### src/rtl/clock_divider_multi.sv
// Multi-channel phase-accumulator clock divider: per-channel square wave at a programmable rate in Hz.
// Optional macro CLKDIV_SYNC_EN adds a 'sync' input that restarts every channel in phase.
module clock_divider_multi #(
  parameter int unsigned BASE_SPEED = 50_000_000,
  parameter int unsigned CHANNELS   = 4,
  parameter int unsigned SPEED_W    = 20
) (
  input  logic                        clk,
  input  logic                        rst,
  input  logic [CHANNELS-1:0]         en,
`ifdef CLKDIV_SYNC_EN
  input  logic                        sync,
`endif
  input  logic [CHANNELS*SPEED_W-1:0] speed,
  output logic [CHANNELS-1:0]         outClk,
  output logic [CHANNELS-1:0]         tick
);

  localparam int unsigned ACC_W = $clog2(2 * BASE_SPEED);
  // Arithmetic width wide enough for both 2*speed and acc+step without truncation.
  localparam int unsigned CW = ((SPEED_W + 1) > (ACC_W + 1)) ? (SPEED_W + 1) : (ACC_W + 1);
  localparam logic [CW-1:0] BASE_C = CW'(BASE_SPEED);

  logic clear_all;
`ifdef CLKDIV_SYNC_EN
  assign clear_all = sync;
`else
  assign clear_all = 1'b0;
`endif

  genvar gi;
  generate
    for (gi = 0; gi < CHANNELS; gi++) begin : g_ch
      logic [ACC_W-1:0] acc_q, acc_d;
      logic             out_q, out_d;
      logic             tick_q, tick_d;
      logic [CW-1:0]    dbl, step, sum;

      always_comb begin
        dbl    = CW'(speed[gi*SPEED_W +: SPEED_W]) << 1;
        step   = (dbl > BASE_C) ? BASE_C : dbl;
        sum    = CW'(acc_q) + step;
        acc_d  = acc_q;
        out_d  = out_q;
        tick_d = 1'b0;
        if (!en[gi] || clear_all) begin
          acc_d = '0;
          out_d = 1'b0;
        end else if (sum >= BASE_C) begin
          acc_d  = ACC_W'(sum - BASE_C);
          out_d  = ~out_q;
          tick_d = ~out_q;
        end else begin
          acc_d = ACC_W'(sum);
        end
      end

      always_ff @(posedge clk) begin
        if (!rst) begin
          acc_q  <= '0;
          out_q  <= 1'b0;
          tick_q <= 1'b0;
        end else begin
          acc_q  <= acc_d;
          out_q  <= out_d;
          tick_q <= tick_d;
        end
      end

      assign outClk[gi] = out_q;
      assign tick[gi]   = tick_q;
    end
  endgenerate

endmodule

### config.mk
export PLATFORM = ihp-sg13g2
export DESIGN_NAME = clock_divider_multi
export DESIGN_NICKNAME = d
export VERILOG_FILES = /design/src/rtl/clock_divider_multi.sv
export SDC_FILE = /design/constraint.sdc
export NUM_CORES = 1
export LEC_CHECK = 0
export ABC_AREA = 1
export BUFFER_PORTS_ARGS = -buffer_cell sg13g2_buf_2
export CORE_MARGIN = 20
export CORE_UTILIZATION = 60
export DETAILED_ROUTE_END_ITERATION = 8
export PLACE_DENSITY_LB_ADDON = 0.25
export REMOVE_ABC_BUFFERS = 1
export SYNTH_ARGS = -nofsm -noshare
export SYNTH_HDL_FRONTEND = slang
export SYNTH_SLANG_ARGS = --single-unit
### constraint.sdc
create_clock -name clk -period 3.3 [get_ports clk]
set_input_delay 0.66 -clock clk [delete_from_list [all_inputs] [get_ports clk]]
set_output_delay 0.66 -clock clk [all_outputs]
set_load 0.01 [all_outputs]
### ihp-sg13g2_excerpts/config.mk
# From ihp-sg13g2/config.mk (excerpt)
# A value set with ?= is a default, which the design's own settings replace.
export DONT_USE_CELLS += \
sg13g2_lgcp_1 \
sg13g2_sighold \
sg13g2_slgcp_1 \
sg13g2_dfrbp_2
export MIN_ROUTING_LAYER    ?= Metal2
export MAX_ROUTING_LAYER    ?= Metal5
### ihp-sg13g2_excerpts/tech.lef
# From ihp-sg13g2/lef/sg13g2_tech.lef (excerpt)
LAYER Metal2
  TYPE ROUTING ;
  DIRECTION VERTICAL ;
  PITCH 0.48 ;
  WIDTH 0.20 ;
END Metal2
LAYER Metal3
  TYPE ROUTING ;
  DIRECTION HORIZONTAL ;
  PITCH 0.42 ;
  WIDTH 0.20 ;
END Metal3
LAYER Metal4
  TYPE ROUTING ;
  DIRECTION VERTICAL ;
  PITCH 0.48 ;
  WIDTH 0.20 ;
END Metal4
LAYER Metal5
  TYPE ROUTING ;
  DIRECTION HORIZONTAL ;
  PITCH 0.42 ;
  WIDTH 0.20 ;
END Metal5
# From ihp-sg13g2/lef/sg13g2_stdcell.lef (excerpt)
SITE CoreSite
  CLASS CORE ;
  SIZE 0.48 BY 3.78 ;
END CoreSite
### ihp-sg13g2_excerpts/setRC.tcl
# From ihp-sg13g2/setRC.tcl (excerpt)
# kohm/um and pF/um, for estimates until the routed wires are extracted.
set_layer_rc -layer Metal2 -resistance 2.53519E-03 -capacitance 1.69121E-04
set_layer_rc -layer Metal3 -resistance 1.54329E-03 -capacitance 1.82832E-04
set_layer_rc -layer Metal4 -resistance 6.31424E-04 -capacitance 1.66454E-04
set_layer_rc -layer Metal5 -resistance 6.84051E-04 -capacitance 8.57431E-05
set_wire_rc -signal -resistance 2.07259E-03 -capacitance 1.73072E-04
set_wire_rc -clock -resistance 2.48603E-03 -capacitance 1.44812E-04
### ihp-sg13g2_excerpts/cells.lib
/* Parts of the Liberty data used for synthesis and timing (excerpt, values as in the source).
   Cells: for some kinds of gate, the type with the most instances after synthesis of the first run.
   Some cells of the worst setup path after layout of the first run are included. Delay tables are
   given for some arcs of that path. The other tables are samples, cut to their first index points.
   Other cells, attributes and tables are omitted. */
/* ihp-sg13g2/lib/sg13g2_stdcell_typ_1p20V_25C.lib */
library (sg13g2_stdcell_typ_1p20V_25C) {
  delay_model : table_lookup;
  capacitive_load_unit (1,pf);
  leakage_power_unit : "1pW";
  time_unit : "1ns";
  voltage_unit : "1V";
  nom_temperature : 25;
  nom_voltage : 1.2;
  operating_conditions (sg13g2_stdcell_typ_1p20V_25C) {
    process : 1;
    temperature : 25;
    voltage : 1.2;
  }
  power_lut_template (POWER_7x7ds1) {
    variable_1 : input_transition_time;
    variable_2 : total_output_net_capacitance;
  }
  lu_table_template (TIMING_DELAY_7x7ds1) {
    variable_1 : input_net_transition;
    variable_2 : total_output_net_capacitance;
  }
  cell (sg13g2_buf_2) {
    area : 9.072;
    pin (X) {
      direction : "output";
      function : "A";
      timing () {
        related_pin : "A";
        timing_sense : positive_unate;
        timing_type : combinational;
        cell_rise (TIMING_DELAY_7x7ds1) {
          index_1 ("0.0186, 0.0966, 0.174, 0.3294, 0.6408, 1.263, 2.5074");
          index_2 ("0.001, 0.0468, 0.078, 0.1296, 0.216, 0.36, 0.6");
          values ( \
            "0.0560683, 0.126202, 0.169967, 0.241918, 0.362315, 0.562233, 0.895548", \
            "0.0935084, 0.164723, 0.20844, 0.280341, 0.400506, 0.601202, 0.934418", \
            "0.117733, 0.190429, 0.234213, 0.306203, 0.42641, 0.626761, 0.960431", \
            "0.152792, 0.229717, 0.272788, 0.344359, 0.46425, 0.664215, 0.997503", \
            "0.200937, 0.287749, 0.330368, 0.401223, 0.520785, 0.719891, 1.05289", \
            "0.26609, 0.368462, 0.411913, 0.48229, 0.601108, 0.800279, 1.13212", \
            "0.354724, 0.48041, 0.528316, 0.600564, 0.719995, 0.917843, 1.24889" \
          );
        }
      }
    }
    pin (A) {
      direction : "input";
      capacitance : 0.00261926;
    }
  }
  cell (sg13g2_inv_1) {
    area : 5.4432;
    cell_leakage_power : 63.0032;
    pin (Y) {
      direction : "output";
      function : "!(A)";
    }
    pin (A) {
      direction : "input";
      capacitance : 0.00286745;
    }
  }
  cell (sg13g2_nand2_1) {
    area : 7.2576;
    cell_leakage_power : 81.2456;
    pin (Y) {
      direction : "output";
      function : "!(A*B)";
      timing () {
        related_pin : "A";
        timing_sense : negative_unate;
        timing_type : combinational;
        cell_fall (TIMING_DELAY_7x7ds1) {
          index_1 ("0.0186, 0.0966, 0.174, 0.3294, 0.6408, 1.263, 2.5074");
          index_2 ("0.001, 0.0234, 0.039, 0.0648, 0.108, 0.18, 0.3");
          values ( \
            "0.0301493, 0.124142, 0.187883, 0.29313, 0.469409, 0.762919, 1.25192", \
            "0.0529312, 0.165599, 0.230177, 0.335584, 0.511926, 0.805905, 1.2946", \
            "0.0657727, 0.201198, 0.27019, 0.377409, 0.55381, 0.84744, 1.33675", \
            "0.083334, 0.257155, 0.338092, 0.455491, 0.636576, 0.930417, 1.41947", \
            "0.108238, 0.339725, 0.442995, 0.58445, 0.789091, 1.09727, 1.58804", \
            "0.142924, 0.458353, 0.594399, 0.778627, 1.03151, 1.38982, 1.91688", \
            "0.191579, 0.617376, 0.80621, 1.05328, 1.38733, 1.84044, 2.47157" \
          );
        }
      }
      internal_power () {
        related_pin : "B";
        rise_power (POWER_7x7ds1) {
          index_1 ("0.0186, 0.0966, 0.174");
          index_2 ("0.001, 0.0234, 0.039");
          values ( \
            "0.00191815, 0.00206323, 0.00203896", \
            "0.00176814, 0.00192937, 0.00193448", \
            "0.00188254, 0.00186873, 0.00190522" \
          );
        }
      }
    }
    pin (A) {
      direction : "input";
      capacitance : 0.00288593;
    }
    pin (B) {
      direction : "input";
      capacitance : 0.00297812;
    }
  }
  cell (sg13g2_nor2_1) {
    area : 7.2576;
    cell_leakage_power : 82.9235;
    pin (Y) {
      direction : "output";
      function : "!(A+B)";
      internal_power () {
        related_pin : "B";
        rise_power (POWER_7x7ds1) {
          index_1 ("0.0186, 0.0966");
          index_2 ("0.001, 0.0234");
          values ( \
            "0.00214703, 0.00254861", \
            "0.00206685, 0.00230515" \
          );
        }
      }
    }
    pin (A) {
      direction : "input";
      capacitance : 0.00304068;
    }
    pin (B) {
      direction : "input";
      capacitance : 0.00291906;
    }
  }
  cell (sg13g2_nor2b_1) {
    area : 9.072;
    pin (Y) {
      direction : "output";
      function : "!(A+!B_N)";
      timing () {
        related_pin : "B_N";
        timing_sense : positive_unate;
        timing_type : combinational;
        cell_rise (TIMING_DELAY_7x7ds1) {
          index_1 ("0.0186, 0.0966, 0.174, 0.3294, 0.6408, 1.263, 2.5074");
          index_2 ("0.001, 0.0234, 0.039, 0.0648, 0.108, 0.18, 0.3");
          values ( \
            "0.0718906, 0.203199, 0.292994, 0.441362, 0.689935, 1.10338, 1.79305", \
            "0.105429, 0.236985, 0.327056, 0.475574, 0.724119, 1.13847, 1.82787", \
            "0.126989, 0.258726, 0.348764, 0.49739, 0.746092, 1.15988, 1.85035", \
            "0.15766, 0.290193, 0.380441, 0.529099, 0.777586, 1.19165, 1.88131", \
            "0.199678, 0.335331, 0.425212, 0.574097, 0.822785, 1.23694, 1.92687", \
            "0.257633, 0.399417, 0.489182, 0.638048, 0.887326, 1.3009, 1.99071", \
            "0.33249, 0.488753, 0.578974, 0.728364, 0.977157, 1.39116, 2.08124" \
          );
        }
      }
    }
    pin (A) {
      direction : "input";
      capacitance : 0.00292348;
    }
    pin (B_N) {
      direction : "input";
      capacitance : 0.00226593;
    }
  }
}
; Cells and area after synthesis of the first run, for the excerpt's cell types
[synth_cell_usage]
columns = cell_type, n, area_um2
row1 = nand2_1, 341, 2474.8
row2 = nor2_1, 171, 1241.0
row3 = inv_1, 158, 860.0
row4 = nor2b_1, 33, 299.4
row5 = buf_2, 1, 9.1
row6 = types not in the excerpt (30), 610, 10683.0
row7 = all cells, 1314, 15567.3

; Worst setup path after layout of the first run, arc by arc
; Loads are pin plus wire capacitance. Wire resistance can move a delay away from a plain table lookup.
[layout_path_start]
kind = input to register
input_arrival_ns = 0.6600
[layout_arcs]
columns = cell_type, pins, edges, wire_delay_in_ns, input_transition_ns, fanout, output_load_pF, cell_delay_ns
row1 = buf_2, A->X, rise->rise, 0.0000, 0.0001, 2, 0.0110, 0.0624
row2 = nand2_2, A->Y, rise->fall, 0.0001, 0.0324, 2, 0.0094, 0.0506
row3 = o21ai_1, A1->Y, fall->rise, 0.0001, 0.0415, 2, 0.0120, 0.1528
row4 = nand2_2, A->Y, rise->fall, 0.0000, 0.1492, 4, 0.0142, 0.0961
row5 = nand3_1, A->Y, fall->rise, 0.0002, 0.0722, 2, 0.0068, 0.0617
row6 = nand3_1, A->Y, rise->fall, 0.0000, 0.0538, 1, 0.0039, 0.0737
row7 = nand2_1, A->Y, fall->rise, 0.0000, 0.0610, 2, 0.0127, 0.0738
row8 = nand2_2, A->Y, rise->fall, 0.0001, 0.0672, 2, 0.0112, 0.0661
row9 = nand2b_1, B->Y, fall->rise, 0.0002, 0.0516, 2, 0.0078, 0.0591
row10 = nand3_1, A->Y, rise->fall, 0.0000, 0.0501, 2, 0.0120, 0.1232
row11 = nand2_1, A->Y, fall->rise, 0.0002, 0.1210, 2, 0.0106, 0.0869
row12 = nand2_1, A->Y, rise->fall, 0.0001, 0.0691, 1, 0.0054, 0.0657
row13 = [... 7 more ...], -, -, -, -, -, -, -
row14 = nand2b_1, B->Y, rise->fall, 0.0001, 0.0812, 1, 0.0037, 0.0690
row15 = nand2_1, A->Y, fall->rise, 0.0000, 0.0412, 2, 0.0127, 0.0655
row16 = nand2_1, A->Y, rise->fall, 0.0002, 0.0677, 2, 0.0156, 0.1131
row17 = nor2_2, B->Y, fall->rise, 0.0002, 0.1037, 3, 0.0134, 0.0985
row18 = xnor2_1, B->Y, rise->rise, 0.0001, 0.0825, 3, 0.0100, 0.1266
row19 = nor2b_1, B_N->Y, rise->rise, 0.0001, 0.1150, 1, 0.0071, 0.1462
row20 = nand2_2, A->Y, rise->fall, 0.0001, 0.0797, 7, 0.0328, 0.1246
row21 = nand2_2, A->Y, fall->rise, 0.0006, 0.1143, 8, 0.0493, 0.1404
row22 = inv_4, A->Y, rise->fall, 0.0004, 0.1213, 5, 0.0284, 0.0622
row23 = nand2_2, A->Y, fall->rise, 0.0002, 0.0439, 2, 0.0080, 0.0377
row24 = nand2_1, A->Y, rise->fall, 0.0000, 0.0328, 1, 0.0045, 0.0494
row25 = nor2_1, B->Y, fall->rise, 0.0000, 0.0518, 1, 0.0029, 0.0570
[layout_path_end]
arrival_time_ns = 3.2158
required_ns = 3.4791
path_slack_ns = 0.2632

==> impl_metrics.env, run 1 <==
export IMPL_insertion_delay_ns=0.30
export IMPL_synth_commonest_cells="nand2_1, nor2_1, inv_1, dfrbpq_1, a21oi_1"
export IMPL_slew_headroom_pct=90.9
export IMPL_utilization_pct=72.0
export IMPL_yosysTopAreaCell="dfrbpq_1"
export IMPL_critPathLaunchType="input pin"
export IMPL_avgSynthCellArea_um2=11.8
export IMPL_gp_congestion=0.515
export IMPL_cpMostUsedCell="nand2_1"
export IMPL_vias_per_cell=5.19
export IMPL_cpLargestDelayFamily="simple AND/OR/NAND/NOR gates"
export IMPL_via_count=7980
export IMPL_synth_distinct_cells=35
export IMPL_hold_path_class="reg2reg"
export IMPL_outcome="finished, violations left"
export IMPL_synth_top_flop_cell="dfrbpq_1"
export IMPL_start_util_pct=62.5
export IMPL_drtAntennaViolNets=0
export IMPL_placedCellCount=1516
export IMPL_power_density_nw_per_um2=202
export IMPL_dr_wl_metal4_um=831
export IMPL_track_usage_pct=8.80
export IMPL_die_h_um=201
export IMPL_nWellTaps=0
export IMPL_grt_max_degree=17
export IMPL_die_w_um=201
export IMPL_fanout_violations=1
export IMPL_synth_seq_cells=112
export IMPL_wire_per_inst_um=16.9
export IMPL_finalCriticalPeriod_ns=3.04
export IMPL_endpoint_kind="flip-flop"
export IMPL_final_cells=1539
export IMPL_dr_pass1_iters=5
export IMPL_period_share_pct=92.0
export IMPL_p_leak_nw=511
export IMPL_setup_viol=0
export IMPL_cts_root_buf="buf_8"
export IMPL_skew_ns=0.00574
export IMPL_fmax_mhz=329
export IMPL_dr_max_layer_used="Metal4"
export IMPL_synth_most_common_cell="nand2_1"
export IMPL_violations="fanout limit"
export IMPL_cts_tree="built"
export IMPL_hold_viol_final=0
export IMPL_rows=41
export IMPL_tightestPinTransition_ns=0.228
export IMPL_drc_errors=0
export IMPL_synth_top_area_share_pct=35.2
export IMPL_wl_metal3_mm=10.2
export IMPL_n_antenna_cell=0
export IMPL_die_area_um2=40400
export IMPL_cp_slowest_cell="o21ai_1"
export IMPL_numClockSinks=112
export IMPL_synth_area_leaders="dfrbpq_1, nand2_1, nor2_1"
export IMPL_dp_hpwl_mm=21.5
export IMPL_cts_buffers=17
export IMPL_first_global_vias=7876
export IMPL_synthCells=1314
export IMPL_path_buf_inv=2
export IMPL_clock_tree_buffer_depth=2
export IMPL_area_growth_syn_to_layout_pct=15.3
export IMPL_io_pins=94
export IMPL_metal2Wirelength_mm=14.9
export IMPL_grt_pass1_wl_mm=43.0
export IMPL_slowest_delay_ns=0.15
export IMPL_yosys_warnings=1
export IMPL_nNetsFinal=1627
export IMPL_antenna_found_initial=0
export IMPL_drt_initial_drc_count=315
export IMPL_routed_wl_mm=26.0
export IMPL_overflow=0
export IMPL_core_area_um2=24900
export IMPL_portBuffers=93
export IMPL_synth_area_um2=15600
export IMPL_postCtsHoldBufs=0
export IMPL_crit_fanout=8
export IMPL_critical_path_required_ns=3.48
export IMPL_slew_viol_final=0
export IMPL_peakVddDrop_mv=2.70
export IMPL_path_clk_slew_ns=0.03
export IMPL_ys_seq_area_share_pct=35.2
export IMPL_arrival_ns=3.22
export IMPL_critPathKind="in2reg"
export IMPL_h_tree_depth=4
export IMPL_final_layout_size_suffix_gt1_share_pct=12.3
export IMPL_drv_cap=0
[per-stage QoR]
step	TNS (ns)	hold slack [ns]	cell area, µm²	worst slack (ns)	power [W]
final	0	0.280	18000	0.263	0.00363
after global routing	-0.0107	0.294	18000	-0.00426	0.00378
after CTS	0	0.281	17900	0.214	0.00364
after detailed placement	-0.551	0.272	17100	-0.0650	0.00253
after global placement	0	0.267	17100	0.0745	0.00250
after floorplan	0	0.282	16100	0.415	0.00240
[flip-flops by register name, indices dropped and copies added (netlist names)]
register and cells:
g_ch.tick_q 4, g_ch.acc_q 104, g_ch.out_q 4
[per-layer routing]
layer	GRT usage [%]	vias to the layer above
Metal2	23.4	3335
Metal1	-	4500
Metal3	12.9	145
Metal4	0.0774	0
Metal5	0	-
[cell usage in the layout, fill, tap and decap left out, types with 3 or more instances in the layout]
master / instances
nor3_1: 22
nand2_1: 340
nand2b_1: 43
nand3b_1: 5
nor2_2: 9
xnor2_1: 54
buf_2: 100
a22oi_1: 6
nand3_1: 56
nand4_1: 8
tiehi: 112
dfrbpq_1: 112
a21o_1: 3
a21oi_1: 95
buf_1: 22
nor2_1: 171
and3_1: 3
inv_1: 158
nor3_2: 5
or2_1: 31
buf_16: 16
nor2b_1: 32
xor2_1: 24
and2_1: 5
o21ai_1: 45
nand2_2: 48
[cell type report]
type                            count  area (µm²)
Tie cell                          112         813
Inverter                          161         885
Timing Repair Buffer              123        1080
Sequential cell                   112        5490
Fill cell                        1308        6970
Clock buffer                       17         749
Multi-Input combinational cell   1014        8940
[final timing paths]
kind	startpoint	to	slack (ns)	cells past startpoint
worst max-delay path	speed[20]	g_ch[1].acc_q[13]$_SDFF_PN0_	0.26	31
worst min-delay path	g_ch[0].out_q$_SDFFE_PN0P_	g_ch[0].tick_q$_SDFF_PN0_	0.28	1
worst max register to register	g_ch[1].acc_q[1]$_SDFF_PN0_	g_ch[1].acc_q[13]$_SDFF_PN0_	0.48	30
worst min register to register	g_ch[0].out_q$_SDFFE_PN0P_	g_ch[0].tick_q$_SDFF_PN0_	0.28	1
[report_power, final]
part / internal, W / switching (W) / total [W]
clock network: 0.000726 / 0.000374 / 0.00110
logic: 0.000229 / 0.000348 / 0.000577
registers: 0.00193 / 0.0000222 / 0.00195
total: 0.00288 / 0.000744 / 0.00363
[kinds of logic after synthesis]
family	synth area share, %
xor gates and xnor gates	7.27
other	0.0466
AOI/OAI and AO/OA	9.07
DFF	35.2
and+or+nand+nor	41.0
buffers and inverters	7.37
[repair_timing]
| item | in CTS | in global routing |
|---|---|---|
| setup buffers | 0 | 6 |
| resized for setup | 0 | 7 |
| endpoints found under the setup margin | 0 | 24 |
Power figures use the tool's default switching activity.
==> run 2: changes to the inputs <==
--- a/config.mk
+++ b/config.mk
@@ -7,6 +7,7 @@
 export LEC_CHECK = 0
 export ABC_AREA = 1
 export BUFFER_PORTS_ARGS = -buffer_cell sg13g2_buf_2
+export CORE_ASPECT_RATIO = 0.5
 export CORE_MARGIN = 20
 export CORE_UTILIZATION = 60
 export DETAILED_ROUTE_END_ITERATION = 8
==> run 2 against run 1 <==
  * The flow still finishes with violations (fanout limit)
  * Power grew 0.58%
  * Sequential share of layout area fell by 0.16 points
  * Clock power barely moved
  * Global-route usage down 0.15 points
  * Critical endpoint is now g_ch[1].acc_q[19]$_SDFF_PN0_
  * Critical path type unchanged
  * Clock skew shrank 0.0011 ns
  * Sequential power hardly changed
  * Non-clock buffer count increased by 12
  * Register-to-register slack improved by 0.02 ns
  * Core utilization increased by 0.33 points
  * Clock-buffer cell count did not move
==> impl_metrics.env, run 2 (synthesis gave the netlist of run 1 again) <==
export IMPL_cts_tree="built"
export IMPL_tightestPinTransition_ns=0.202
export IMPL_start_util_pct=62.4
export IMPL_nFillCells=1237
export IMPL_p_leak_nw=523
export IMPL_finalCriticalPeriod_ns=3.04
export IMPL_dr_wl_metal4_mm=1.15
export IMPL_skew_ns=0.00462
export IMPL_portBuffers=93
export IMPL_cp_slowest_cell="nand2_2"
export IMPL_via_count=8213
export IMPL_die_area_um2=41200
export IMPL_dp_hpwl_mm=22.1
export IMPL_top_regs="g_ch.acc_q (104), g_ch.out_q (4), g_ch.tick_q (4)"
export IMPL_wl_metal3_mm=9.76
export IMPL_outcome="finished, violations left"
export IMPL_fin_ws_ns=0.265
export IMPL_drv_cap=0
export IMPL_nNetsFinal=1639
export IMPL_pre_cts_slack_ns=-0.0394
export IMPL_postCtsHoldBufs=0
export IMPL_vias_per_cell=5.30
export IMPL_largest_reg_flops=104
export IMPL_rows=29
export IMPL_final_layout_size_suffix_gt1_share_pct=12.3
export IMPL_layout_commonest_cell="nand2_1"
export IMPL_endpoint_kind="flip-flop"
export IMPL_antenna_found_initial=0
export IMPL_hold_viol_final=0
export IMPL_insertion_delay_ns=0.30
export IMPL_n_antenna_cell=0
export IMPL_cpLargestDelayFamily="simple AND/OR/NAND/NOR gates"
export IMPL_path_buf_inv=2
export IMPL_utilization_pct=72.4
export IMPL_slew_viol_final=0
export IMPL_reg2reg_slack_ns=0.50
export IMPL_violations="fanout limit"
export IMPL_slowest_delay_ns=0.19
export IMPL_drtAntennaViolNets=0
export IMPL_gp_congestion=0.487
export IMPL_top_register="g_ch.acc_q"
export IMPL_dr_pass1_iters=5
export IMPL_rr_startpoint="g_ch[1].acc_q[1]$_SDFF_PN0_"
export IMPL_routed_wl_mm=27.1
export IMPL_cts_root_buf="buf_8"
export IMPL_nWellTaps=0
export IMPL_grt_max_degree=17
export IMPL_area_growth_syn_to_layout_pct=16.0
export IMPL_fmax_mhz=329
export IMPL_overflow=0
export IMPL_arrival_ns=3.21
export IMPL_worst_hold_slack_ns=0.284
export IMPL_peakVddDrop_mv=9.86
export IMPL_hold_path_class="reg2reg"
export IMPL_numClockSinks=112
export IMPL_critical_path_required_ns=3.47
export IMPL_metal2Wirelength_mm=16.2
export IMPL_io_pins=94
export IMPL_grt_pass1_wl_mm=44.6
export IMPL_hold_depth=1
export IMPL_cts_buffers=17
export IMPL_holdPathEnd="g_ch[0].tick_q$_SDFF_PN0_"
export IMPL_drt_initial_drc_count=481
export IMPL_power_density_nw_per_um2=202
export IMPL_die_w_um=268
export IMPL_track_usage_pct=8.65
export IMPL_period_share_pct=92.0
export IMPL_drc_errors=0
export IMPL_critPathKind="in2reg"
export IMPL_fanout_violations=1
export IMPL_cpMostUsedCell="nand2_2"
export IMPL_path_clk_slew_ns=0.03
export IMPL_first_global_vias=7835
export IMPL_wire_per_inst_um=17.5
export IMPL_crit_fanout=8
export IMPL_grt_setup_unrepaired="no"
export IMPL_setup_viol=0
export IMPL_slew_headroom_pct=91.9
export IMPL_die_h_um=154
export IMPL_reg2regPathDepth=30
export IMPL_clock_tree_buffer_depth=2
export IMPL_final_cell_mix="nand2_1, nor2_1, inv_1, dfrbpq_1, tiehi"
export IMPL_critPathLaunchType="input pin"
export IMPL_core_area_um2=24900
export IMPL_h_tree_depth=4
export IMPL_timing_rr_end="g_ch[1].acc_q[19]$_SDFF_PN0_"
export IMPL_min_from="g_ch[0].out_q$_SDFFE_PN0P_"
==> run 2: worst max path at each step <==
stage	startpoint	end	slack (ns)	cells past startpoint
after global placement	speed[0]	g_ch[0].acc_q[18]$_SDFF_PN0_	0.09	31
after floorplan	speed[0]	g_ch[0].acc_q[22]$_SDFF_PN0_	0.41	31
after CTS	speed[0]	g_ch[0].acc_q[12]$_SDFF_PN0_	0.26	32
after detailed placement	speed[0]	g_ch[0].acc_q[18]$_SDFF_PN0_	-0.04	31
after global routing	speed[40]	g_ch[2].acc_q[17]$_SDFF_PN0_	0.009	30
final	speed[21]	g_ch[1].acc_q[19]$_SDFF_PN0_	0.26	29
==> run 2: metal layers <==
layer / vias to the layer above / global-route usage (%) / share of wire [%]
Metal1: 4524 / - / -
Metal2: 3440 / 24.1 / 60
Metal3: 249 / 11.8 / 36
Metal4: 0 / 0.213 / 4.2
Metal5: - / 0 / 0
==> run 2: final cells by class <==
class                   count  area, µm²  area share (%)
repair buffers            135       1180            6.53
inverters                 161        885            4.91
clock buffers              17        749            4.15
tie cells                 112        813            4.50
multi-input cells        1014       8940            49.5
flip-flops and latches    112       5490            30.4
==> run 2: timing repair <==
| action | in CTS | in global routing |
|---|---|---|
| endpoints found under the setup margin | 0 | 38 |
| setup buffers | 0 | 10 |
| resized for setup | 0 | 8 |
==> run 2: through the flow <==
| stage | area, µm² | TNS (ns) | cells | power, W |
|---|---|---|---|---|
| finish | 18100 | 0 | 1551 | 0.00365 |
| global route | 18100 | 0 | 1551 | 0.00380 |
| CTS | 18000 | 0 | 1541 | 0.00366 |
| detailed placement | 17200 | -0.256 | 1524 | 0.00253 |
| global placement | 17200 | 0 | 1524 | 0.00250 |
| floorplan | 16100 | 0 | 1399 | 0.00240 |
==> run 2: worst reg2reg max path: cells and delay by family (launching register included) <==
| family | cells | stage delay (ns) |
|---|---|---|
| simple gates | 27 | 2.24 |
| compound gates | 2 | 0.20 |
| flops | 1 | 0.19 |
| buf+inv | 1 | 0.07 |
==> run 2: report_power, final <==
part	internal, W	switching (W)
Combinational	0.000232	0.000354
Clock	0.000726	0.000387
Sequential	0.00193	0.0000216
Total	0.00288	0.000763
==> run 3: changes to the inputs <==
--- a/config.mk
+++ b/config.mk
@@ -7,9 +7,11 @@
 export LEC_CHECK = 0
 export ABC_AREA = 1
 export BUFFER_PORTS_ARGS = -buffer_cell sg13g2_buf_2
+export CELL_PAD_IN_SITES_DETAIL_PLACEMENT = 0
+export CELL_PAD_IN_SITES_GLOBAL_PLACEMENT = 1
 export CORE_ASPECT_RATIO = 0.5
 export CORE_MARGIN = 20
-export CORE_UTILIZATION = 60
+export CORE_UTILIZATION = 46
 export DETAILED_ROUTE_END_ITERATION = 8
 export PLACE_DENSITY_LB_ADDON = 0.25
 export REMOVE_ABC_BUFFERS = 1
==> run 3 against run 2 <==
  * The run still ends with fanout limit unresolved
  * Die area is 24% higher
  * Clock skew is 0.0020 ns higher
  * Clock power barely moved
  * Via count down 5.2%
  * Fmax grew 0.24%
  * First-iteration DRC count down 38%
  * Power shrank 0.51%
  * Final cell count fell by 1.1%
  * Hold slack worse by 0.0025 ns
  * Highest routed layer is now Metal5
==> impl_metrics.env, run 3 (synthesis gave the netlist of run 1 again) <==
export IMPL_postCtsHoldBufs=0
export IMPL_rows=33
export IMPL_nFillCells=1927
export IMPL_grt_setup_unrepaired="no"
export IMPL_skew_ns=0.00659
export IMPL_rr_startpoint="g_ch[0].acc_q[1]$_SDFF_PN0_"
export IMPL_core_area_um2=32400
export IMPL_min_from="g_ch[0].out_q$_SDFFE_PN0P_"
export IMPL_drt_initial_drc_count=300
export IMPL_numClockSinks=112
export IMPL_peakVddDrop_mv=5.50
export IMPL_register_area_um2=5490
export IMPL_insertion_delay_ns=0.30
export IMPL_largest_reg_flops=104
export IMPL_cp_slowest_cell="o21ai_1"
export IMPL_hold_path_class="reg2reg"
export IMPL_layout_commonest_cell="nand2_1"
export IMPL_holdPathEnd="g_ch[0].tick_q$_SDFF_PN0_"
export IMPL_setup_viol=0
export IMPL_finalSetupTns_ns=0
export IMPL_cts_buffers=17
export IMPL_critical_path_required_ns=3.48
export IMPL_cts_root_buf="buf_8"
export IMPL_n_antenna_cell=0
export IMPL_fin_ws_ns=0.272
export IMPL_die_w_um=300
export IMPL_fmax_mhz=330
export IMPL_nWellTaps=0
export IMPL_critPathKind="in2reg"
export IMPL_outcome="finished, violations left"
export IMPL_critPathLaunchType="input pin"
export IMPL_nNetsFinal=1622
export IMPL_endpoint_kind="flip-flop"
export IMPL_path_clk_slew_ns=0.03
export IMPL_cts_tree="built"
export IMPL_clock_tree_buffer_depth=2
export IMPL_drtAntennaViolNets=0
export IMPL_antenna_found_initial=0
export IMPL_grt_pass1_wl_mm=42.7
export IMPL_cpLargestDelayFamily="simple AND/OR/NAND/NOR gates"
export IMPL_slew_headroom_pct=89.2
export IMPL_die_h_um=170
export IMPL_portBuffers=93
export IMPL_cpMostUsedCell="nand2_2"
export IMPL_area_growth_syn_to_layout_pct=15.2
export IMPL_drv_cap=0
export IMPL_routed_wl_mm=25.7
export IMPL_h_tree_depth=4
export IMPL_power_density_nw_per_um2=202
export IMPL_finalCriticalPeriod_ns=3.03
export IMPL_die_area_um2=51100
export IMPL_dp_hpwl_mm=21.5
export IMPL_multi_input_area_um2=8930
export IMPL_final_cell_mix="nand2_1, nor2_1, inv_1, dfrbpq_1, tiehi"
export IMPL_timing_rr_end="g_ch[0].out_q$_SDFFE_PN0P_"
export IMPL_reg2regPathDepth=31
export IMPL_pre_cts_slack_ns=-0.0319
export IMPL_slew_viol_final=0
export IMPL_worst_hold_slack_ns=0.282
export IMPL_hold_viol_final=0
export IMPL_dr_pass1_iters=5
export IMPL_grt_max_degree=17
export IMPL_period_share_pct=91.8
export IMPL_final_layout_size_suffix_gt1_share_pct=12.1
export IMPL_start_util_pct=48.1
export IMPL_top_regs="g_ch.acc_q (104), g_ch.out_q (4), g_ch.tick_q (4)"
export IMPL_drc_errors=0
export IMPL_tightestPinTransition_ns=0.270
export IMPL_overflow=0
export IMPL_slowest_delay_ns=0.15
export IMPL_hold_depth=1
export IMPL_via_count=7786
export IMPL_violations="fanout limit"
export IMPL_track_usage_pct=6.74
export IMPL_reg2reg_slack_ns=0.49
export IMPL_fanout_violations=1
export IMPL_p_leak_nw=972
export IMPL_crit_fanout=8
export IMPL_path_buf_inv=3
export IMPL_top_register="g_ch.acc_q"
export IMPL_arrival_ns=3.21
export IMPL_vias_per_cell=5.08
export IMPL_gp_congestion=0.474
export IMPL_io_pins=94
export IMPL_wire_per_inst_um=16.7
export IMPL_first_global_vias=7820
[run 3: worst max path at each step]
stage	startpoint	end	slack, ns	depth (start not counted)
final	speed[0]	g_ch[0].out_q$_SDFFE_PN0P_	0.27	32
after global routing	speed[0]	g_ch[0].out_q$_SDFFE_PN0P_	0.008	32
after CTS	speed[0]	g_ch[0].out_q$_SDFFE_PN0P_	0.29	32
after detailed placement	speed[0]	g_ch[0].out_q$_SDFFE_PN0P_	-0.03	32
after global placement	speed[0]	g_ch[0].out_q$_SDFFE_PN0P_	0.05	32
after floorplan	speed[0]	g_ch[0].acc_q[22]$_SDFF_PN0_	0.41	31
[run 3: layout make-up]
type	instances	share of cell area [%]
inverters	161	4.94
flip-flops and latches	112	30.6
repair buffers	118	5.93
clock buffers	17	4.18
tie cells	112	4.53
multi-input cells	1014	49.8
[run 3: stage by stage]
step | power (W) | cell area (µm²) | utilization [%] | instances
2_1_floorplan | 0.00240 | 16100 | - | 1399
3_3_place_gp | 0.00251 | 17200 | 53.0 | 1517
3_5_place_dp | 0.00253 | 17200 | 53.0 | 1517
4_1_cts | 0.00367 | 17900 | 55.3 | 1534
5_1_grt | 0.00379 | 17900 | 55.3 | 1534
6_report | 0.00363 | 17900 | 55.3 | 1534
[run 3: routing by layer]
layer | global-route usage (%) | vias to the layer above | wire [µm]
Metal2 | 17.8 | 3216 | 15600
Metal4 | 0 | 6 | 314
Metal5 | 0 | - | 39
Metal3 | 10.1 | 75 | 9750
Metal1 | - | 4489 | -
[run 3: timing repair]
action,4_1_cts,5_1_grt
setup endpoints to repair,0,6
gates resized for setup,0,2
setup buffers,0,0
[run 3: power by group]
group / total, W / switching [W] / internal [W]
clock network: 0.00112 / 0.000390 / 0.000726
logic: 0.000565 / 0.000338 / 0.000226
registers: 0.00195 / 0.0000213 / 0.00193
total: 0.00363 / 0.000749 / 0.00288
